<file path="config.mk">
export PLATFORM = asap7
export DESIGN_NAME = systolic_skew_feeder
export DESIGN_NICKNAME = d
export VERILOG_FILES = /design/src/rtl/systolic_skew_feeder.sv
export SDC_FILE = /design/constraint.sdc
export NUM_CORES = 1
export LEC_CHECK = 0
export ABC_CLOCK_PERIOD_IN_PS = 440
export BUFFER_PORTS_ARGS = -buffer_cell BUFx2_ASAP7_75t_R
export CAP_MARGIN = 0
export CORE_ASPECT_RATIO = 0.8
export CORE_MARGIN = 1
export CORE_UTILIZATION = 61
export CORNER = TC
export CTS_BUF_LIST = BUFx8_ASAP7_75t_R
export DETAILED_ROUTE_END_ITERATION = 10
export PLACE_DENSITY_LB_ADDON = 0.1
export SYNTH_ARGS = -nofsm -noshare
export SYNTH_HDL_FRONTEND = slang
export SYNTH_SLANG_ARGS = --single-unit
</file>
<file path="constraint.sdc">
# times in ps, capacitances in fF
create_clock -name clk -period 440 [get_ports clk]
set_clock_uncertainty 5 [all_clocks]
set_input_delay 88 -clock clk [delete_from_list [all_inputs] [get_ports clk]]
set_output_delay 88 -clock clk [all_outputs]
set_load 2 [all_outputs]
</file>
<file path="src/rtl/systolic_skew_feeder.sv">
// ---------------------------------------------------------------------------
// systolic_skew_feeder
//
// Buffers one NxN A matrix and one NxN B matrix, loaded a row at a time, and
// on start streams them into a systolic array with diagonal skew: A row i is
// delayed i beats and B column j is delayed j beats, with zero padding. The
// array enable is held for the whole feed-plus-drain window (3N-2 cycles) so
// every C[i][j] finishes, and done pulses once afterwards.
//
// Ports:
//   clk         rising-edge clock
//   reset       synchronous reset, active low
//   load_valid  a row pair is presented on load_a_row / load_b_row
//   load_ready  row pair is accepted this cycle (high only in LOAD)
//   load_a_row  A[r][k] at [k*BIT_WIDTH +: BIT_WIDTH]
//   load_b_row  B[r][k] at [k*BIT_WIDTH +: BIT_WIDTH]
//   start       begin streaming; honoured only in READY
//   busy        high while feeding or draining
//   A_out       array A input, lane i at [i*BIT_WIDTH +: BIT_WIDTH]
//   B_out       array B input, lane j at [j*BIT_WIDTH +: BIT_WIDTH]
//   sa_enable   array enable
//   done        one-cycle pulse in the first LOAD cycle after a run
// ---------------------------------------------------------------------------
module systolic_skew_feeder #(
    parameter int BIT_WIDTH = 8,
    parameter int N         = 4
) (
    input  logic                   clk,
    input  logic                   reset,
    input  logic                   load_valid,
    output logic                   load_ready,
    input  logic [BIT_WIDTH*N-1:0] load_a_row,
    input  logic [BIT_WIDTH*N-1:0] load_b_row,
    input  logic                   start,
    output logic                   busy,
    output logic [BIT_WIDTH*N-1:0] A_out,
    output logic [BIT_WIDTH*N-1:0] B_out,
    output logic                   sa_enable,
    output logic                   done
);

    localparam int CW = $clog2(3*N-2);
    localparam int VW = BIT_WIDTH*N;

    localparam logic [CW-1:0] ROW_LAST   = CW'(N-1);
    localparam logic [CW-1:0] FEED_LAST  = CW'(2*N-2);
    localparam logic [CW-1:0] DRAIN_LAST = CW'(3*N-3);

    typedef enum logic [1:0] {
        S_LOAD,
        S_READY,
        S_FEED,
        S_DRAIN
    } state_t;

    state_t            r_state;
    logic [CW-1:0]     r_row_cnt;
    logic [CW-1:0]     r_beat_cnt;
    logic              r_done;
    logic [VW-1:0]     r_a_out;
    logic [VW-1:0]     r_b_out;

    logic [BIT_WIDTH-1:0] r_a_buf [N][N];
    logic [BIT_WIDTH-1:0] r_b_buf [N][N];

    state_t            w_state_nxt;
    logic [CW-1:0]     w_row_nxt;
    logic [CW-1:0]     w_beat_nxt;
    logic              w_done_nxt;
    logic              w_load_fire;
    logic [VW-1:0]     w_a_nxt;
    logic [VW-1:0]     w_b_nxt;

    // ------------------------------------------------------------------
    // Next-state, counters and the next beat's lane values.
    // ------------------------------------------------------------------
    always_comb begin
        // NOTE: every signal gets a default before the case so no path
        // leaves one unassigned, which would infer a latch.
        w_state_nxt = r_state;
        w_row_nxt   = r_row_cnt;
        w_beat_nxt  = r_beat_cnt;
        w_done_nxt  = 1'b0;
        w_load_fire = 1'b0;

        case (r_state)
            S_LOAD: begin
                if (load_valid) begin
                    w_load_fire = 1'b1;
                    if (r_row_cnt == ROW_LAST) begin
                        w_row_nxt   = '0;
                        w_state_nxt = S_READY;
                    end else begin
                        w_row_nxt = r_row_cnt + 1'b1;
                    end
                end
            end
            S_READY: begin
                if (start) begin
                    w_beat_nxt  = '0;
                    w_state_nxt = S_FEED;
                end
            end
            S_FEED: begin
                w_beat_nxt = r_beat_cnt + 1'b1;
                if (r_beat_cnt == FEED_LAST) begin
                    w_state_nxt = S_DRAIN;
                end
            end
            S_DRAIN: begin
                if (r_beat_cnt == DRAIN_LAST) begin
                    w_beat_nxt  = '0;
                    w_state_nxt = S_LOAD;
                    w_done_nxt  = 1'b1;
                end else begin
                    w_beat_nxt = r_beat_cnt + 1'b1;
                end
            end
            default: begin
                w_state_nxt = S_LOAD;
            end
        endcase

        // Lanes are registered, so they are computed for the beat about to
        // start. Element (i,k) sits on the diagonal t = i + k: A[i][k] goes
        // out on A lane i and B[i][k] on B lane k. Everything else is zero.
        w_a_nxt = '0;
        w_b_nxt = '0;
        if (w_state_nxt == S_FEED) begin
            for (int i = 0; i < N; i++) begin
                for (int k = 0; k < N; k++) begin
                    if (w_beat_nxt == CW'(i + k)) begin
                        w_a_nxt[i*BIT_WIDTH +: BIT_WIDTH] = r_a_buf[i][k];
                        w_b_nxt[k*BIT_WIDTH +: BIT_WIDTH] = r_b_buf[i][k];
                    end
                end
            end
        end
    end

    // ------------------------------------------------------------------
    // Control state and registered outputs.
    // ------------------------------------------------------------------
    always_ff @(posedge clk) begin
        // NOTE: state is written with non-blocking assignments so every
        // register samples the pre-edge values, independent of block order.
        if (!reset) begin
            r_state    <= S_LOAD;
            r_row_cnt  <= '0;
            r_beat_cnt <= '0;
            r_done     <= 1'b0;
            r_a_out    <= '0;
            r_b_out    <= '0;
        end else begin
            r_state    <= w_state_nxt;
            r_row_cnt  <= w_row_nxt;
            r_beat_cnt <= w_beat_nxt;
            r_done     <= w_done_nxt;
            r_a_out    <= w_a_nxt;
            r_b_out    <= w_b_nxt;
        end
    end

    // ------------------------------------------------------------------
    // Matrix buffers.
    // NOTE: the buffers have no reset; their contents are meaningless until
    // reloaded, and leaving them out keeps them mappable to plain storage.
    // ------------------------------------------------------------------
    always_ff @(posedge clk) begin
        if (w_load_fire) begin
            for (int r = 0; r < N; r++) begin
                if (r_row_cnt == CW'(r)) begin
                    for (int k = 0; k < N; k++) begin
                        r_a_buf[r][k] <= load_a_row[k*BIT_WIDTH +: BIT_WIDTH];
                        r_b_buf[r][k] <= load_b_row[k*BIT_WIDTH +: BIT_WIDTH];
                    end
                end
            end
        end
    end

    assign load_ready = (r_state == S_LOAD);
    assign busy       = (r_state == S_FEED) || (r_state == S_DRAIN);
    assign sa_enable  = busy;
    assign done       = r_done;
    assign A_out      = r_a_out;
    assign B_out      = r_b_out;

endmodule

</file>
==> results.txt <==
Wire per inst -> 2.43 um
Final nets -> 1475
Critical Path Slowest Stage Cell -> DFFHQNx1
HPWL Detailed -> 2.33 mm
CP cell instances -> AND2x4, AO21x2, AO21x1, OR3x2, BUFx6f, OA33x2, AOI21x1
Clock Pin Slew Worst Setup and Hold Paths -> 16 ps
# port buffers -> 135
Dominant synthesized flop cell -> DFFHQNx1
First-pass GRT wire length -> 5.87 mm
Largest cells by area after synthesis -> DFFHQNx1 (51%), NOR2x1 (12%), AO21x1 (12%), OA33x2 (7.4%), AOI21x1 (3.9%)
Part of the Yosys area used for sequential elements -> 51.0%
Max incr delay on CP -> 82 ps
Final WL -> 3.76 mm
Final setup viols -> 0
Clock Sinks -> 331
Vias in the first global route -> 11090
Reg2Reg Depth -> 7
Max H-tree Level -> 2
DIE WIDTH -> 21.7 um
Setup slack after layout -> 54.8 ps
Hold depth -> 2
CTS Root Cell -> BUFx8
Reg area -> 96.5 sq um
Top-count cell post-synth -> DFFHQNx1
Critical path class -> reg2reg
Max frequency -> 2600 MHz
Multi-input gate area in the final layout -> 79.4 sq um
Clock share of power -> 25.4%
LEAKAGE -> 176 nW
Final period utilization -> 87.5%
Post-synth ARST share -> 0%
RSZ-0062 raised after global routing -> false
Setup crit end kind -> register
Drt via density -> 7.86
Placeable Area -> 308 sq um
Antenna Nets Post-Route -> 0
Comb pwr share -> 17.7%
Commonest cells in the synthesized netlist -> DFFHQNx1 (331), NOR2x1 (259), AO21x1 (257)
Worst EP required -> 497 ps
Cts repair resizes -> 0
Fillers -> 1555
Initial DRT Pass Iterations -> 7
Status -> completed
Net Count, Synth -> 1382
Final Hold Viols -> 0
Clock latency on the worst-skew pair -> 82 ps
Pint -> 1.95 mW
CTS Buffer Depth -> 3
Switching Power -> 644 uW
Hold_buf cts -> 0
CP max FO -> 27
Startpoint type of the worst setup path -> register
Pwr Density -> 12700 nW/um^2
Mapped Cells -> 1314
CTS tree -> built
Pin count of the biggest net entering global routing -> 129
Die Area -> 385 sq um
Slew HR -> 34.1%
Synthesized area -> 189 sq um
Layout cell share with drive strength beyond 1 -> 27.8%
DRC violations left -> 0
Peak supply drop -> 3.79 mV
Final total power -> 2.59 mW
Arr. time, crit path -> 442 ps
CTS Buf Count -> 38
Top Ports -> 136
Yosys top cell area share -> 51.0%
Top cell type by total area after synthesis -> DFFHQNx1
Starting Density -> 61.4%
Sequential power share -> 57.0%
Setup Buffers After CTS -> 0
Overall routing resource usage -> 11.6%
DR vias -> 12154
Chip height -> 17.7 um
Setup slack at placement -> 65.4 ps
Total grt overflow -> 0
Setup TNS -> 0 ps
Synth-to-Final Area Change -> 8.31%
Seq cells post-synth -> 331
Final min period -> 385 ps
Mean area per synthesized cell -> 0.144 sq um
Max-cap violations -> 0
DR iter-0 viols -> 417
Hold_ws -> 26.7 ps
Syn. warnings -> 1
Worst slew pin tran -> 211 ps
Switch share -> 24.9%
Final slew viol count -> 0
Post-synth cell types -> 36
Final Wtd Congestion -> 0.553
Site Rows -> 58
Hold Crit Class -> in2reg
FF-to-FF setup slack -> 55 ps
Diode count -> 0
[worst paths after layout]
path | start | to
worst max-delay path | r_state[1] | A_out[11]
worst min-delay path | load_b_row[24] | r_b_buf[2][0]
worst max register to register | r_state[1] | A_out[11]
worst min register to register | r_a_buf[2][31] | A_out[23]
[cell usage in the layout (no fill, tap or decap), drive strengths merged]
cell    Yosys  layout
OA211       3       3
OR2        19      19
AOI21      64      64
AOI221      1       1
AND2       42      42
DFFHQN    331     331
OA33       96      96
OAI21       2       2
BUF       111     209
NOR3        1       1
OR3         6       6
AND3        7       7
INV        76      95
OA22       16      16
AND4        1       1
NOR2      260     260
AND5        4       4
OR5         2       2
AO21      258     258
OR4         4       4
AOI211      1       1
NAND2       4       4
XNOR2       2       2
OA21        2       2
AO211       1       1
[area by class of cell]
class,count,share of cell area [%]
Multi-Input combinational cell,796,38.8
Sequential cell,331,47.1
Inverter,76,1.63
Timing Repair Buffer,164,6.56
Tap cell,116,1.65
Clock buffer,45,3.84
Clock inverter,19,0.434
[power groups by stage]
stage               Combinational (mW)  Sequential (mW)  Clock, mW
global placement                 0.447             1.50          0
global route                     0.481             1.49      0.693
finish                           0.458             1.48      0.658
floorplan                        0.414             1.49          0
CTS                              0.457             1.48      0.662
detailed placement               0.453             1.50          0
[metrics by stage]
step           utilization (%)  area (sq um)  std cells
2_1_floorplan                -           189       1314
4_1_cts                   66.5           205       1547
3_3_place_gp              63.7           196       1483
5_1_grt                   66.5           205       1547
6_report                  66.5           205       1547
3_5_place_dp              63.7           196       1483
[per-layer routing]
metal  track usage [%]  up-vias  wire length [um]
M1                   -     4760                 -
M2                29.9     6336              1480
M3                21.3      906              1650
M4                3.09      152               499
M5                2.74        0               128
M6                   0        0                 0
M7                   0        -                 0
[flip-flops by register name, indices dropped and copies added (netlist names)]
register,count
r_row_cnt,4
done,1
B_out,32
A_out,32
r_beat_cnt,4
r_b_buf,128
r_a_buf,128
r_state,2
[worst max-delay path, delay by kind of cell (launching register included)]
| family | cells | cell delay (ps) |
|---|---|---|
| DFF | 1 | 82 |
| buffers and inverters | 1 | 37 |
| and+or+nand+nor | 2 | 93 |
| AOI/OAI and AO/OA | 4 | 128 |
[cells by family after synthesis]
logic type | share of synthesized area [%]
buf+inv | 6.98
flops | 51.0
simple gates | 16.5
compound gates | 25.3
xor+xnor | 0.170
Note: power is estimated with default switching activity, not from simulation.
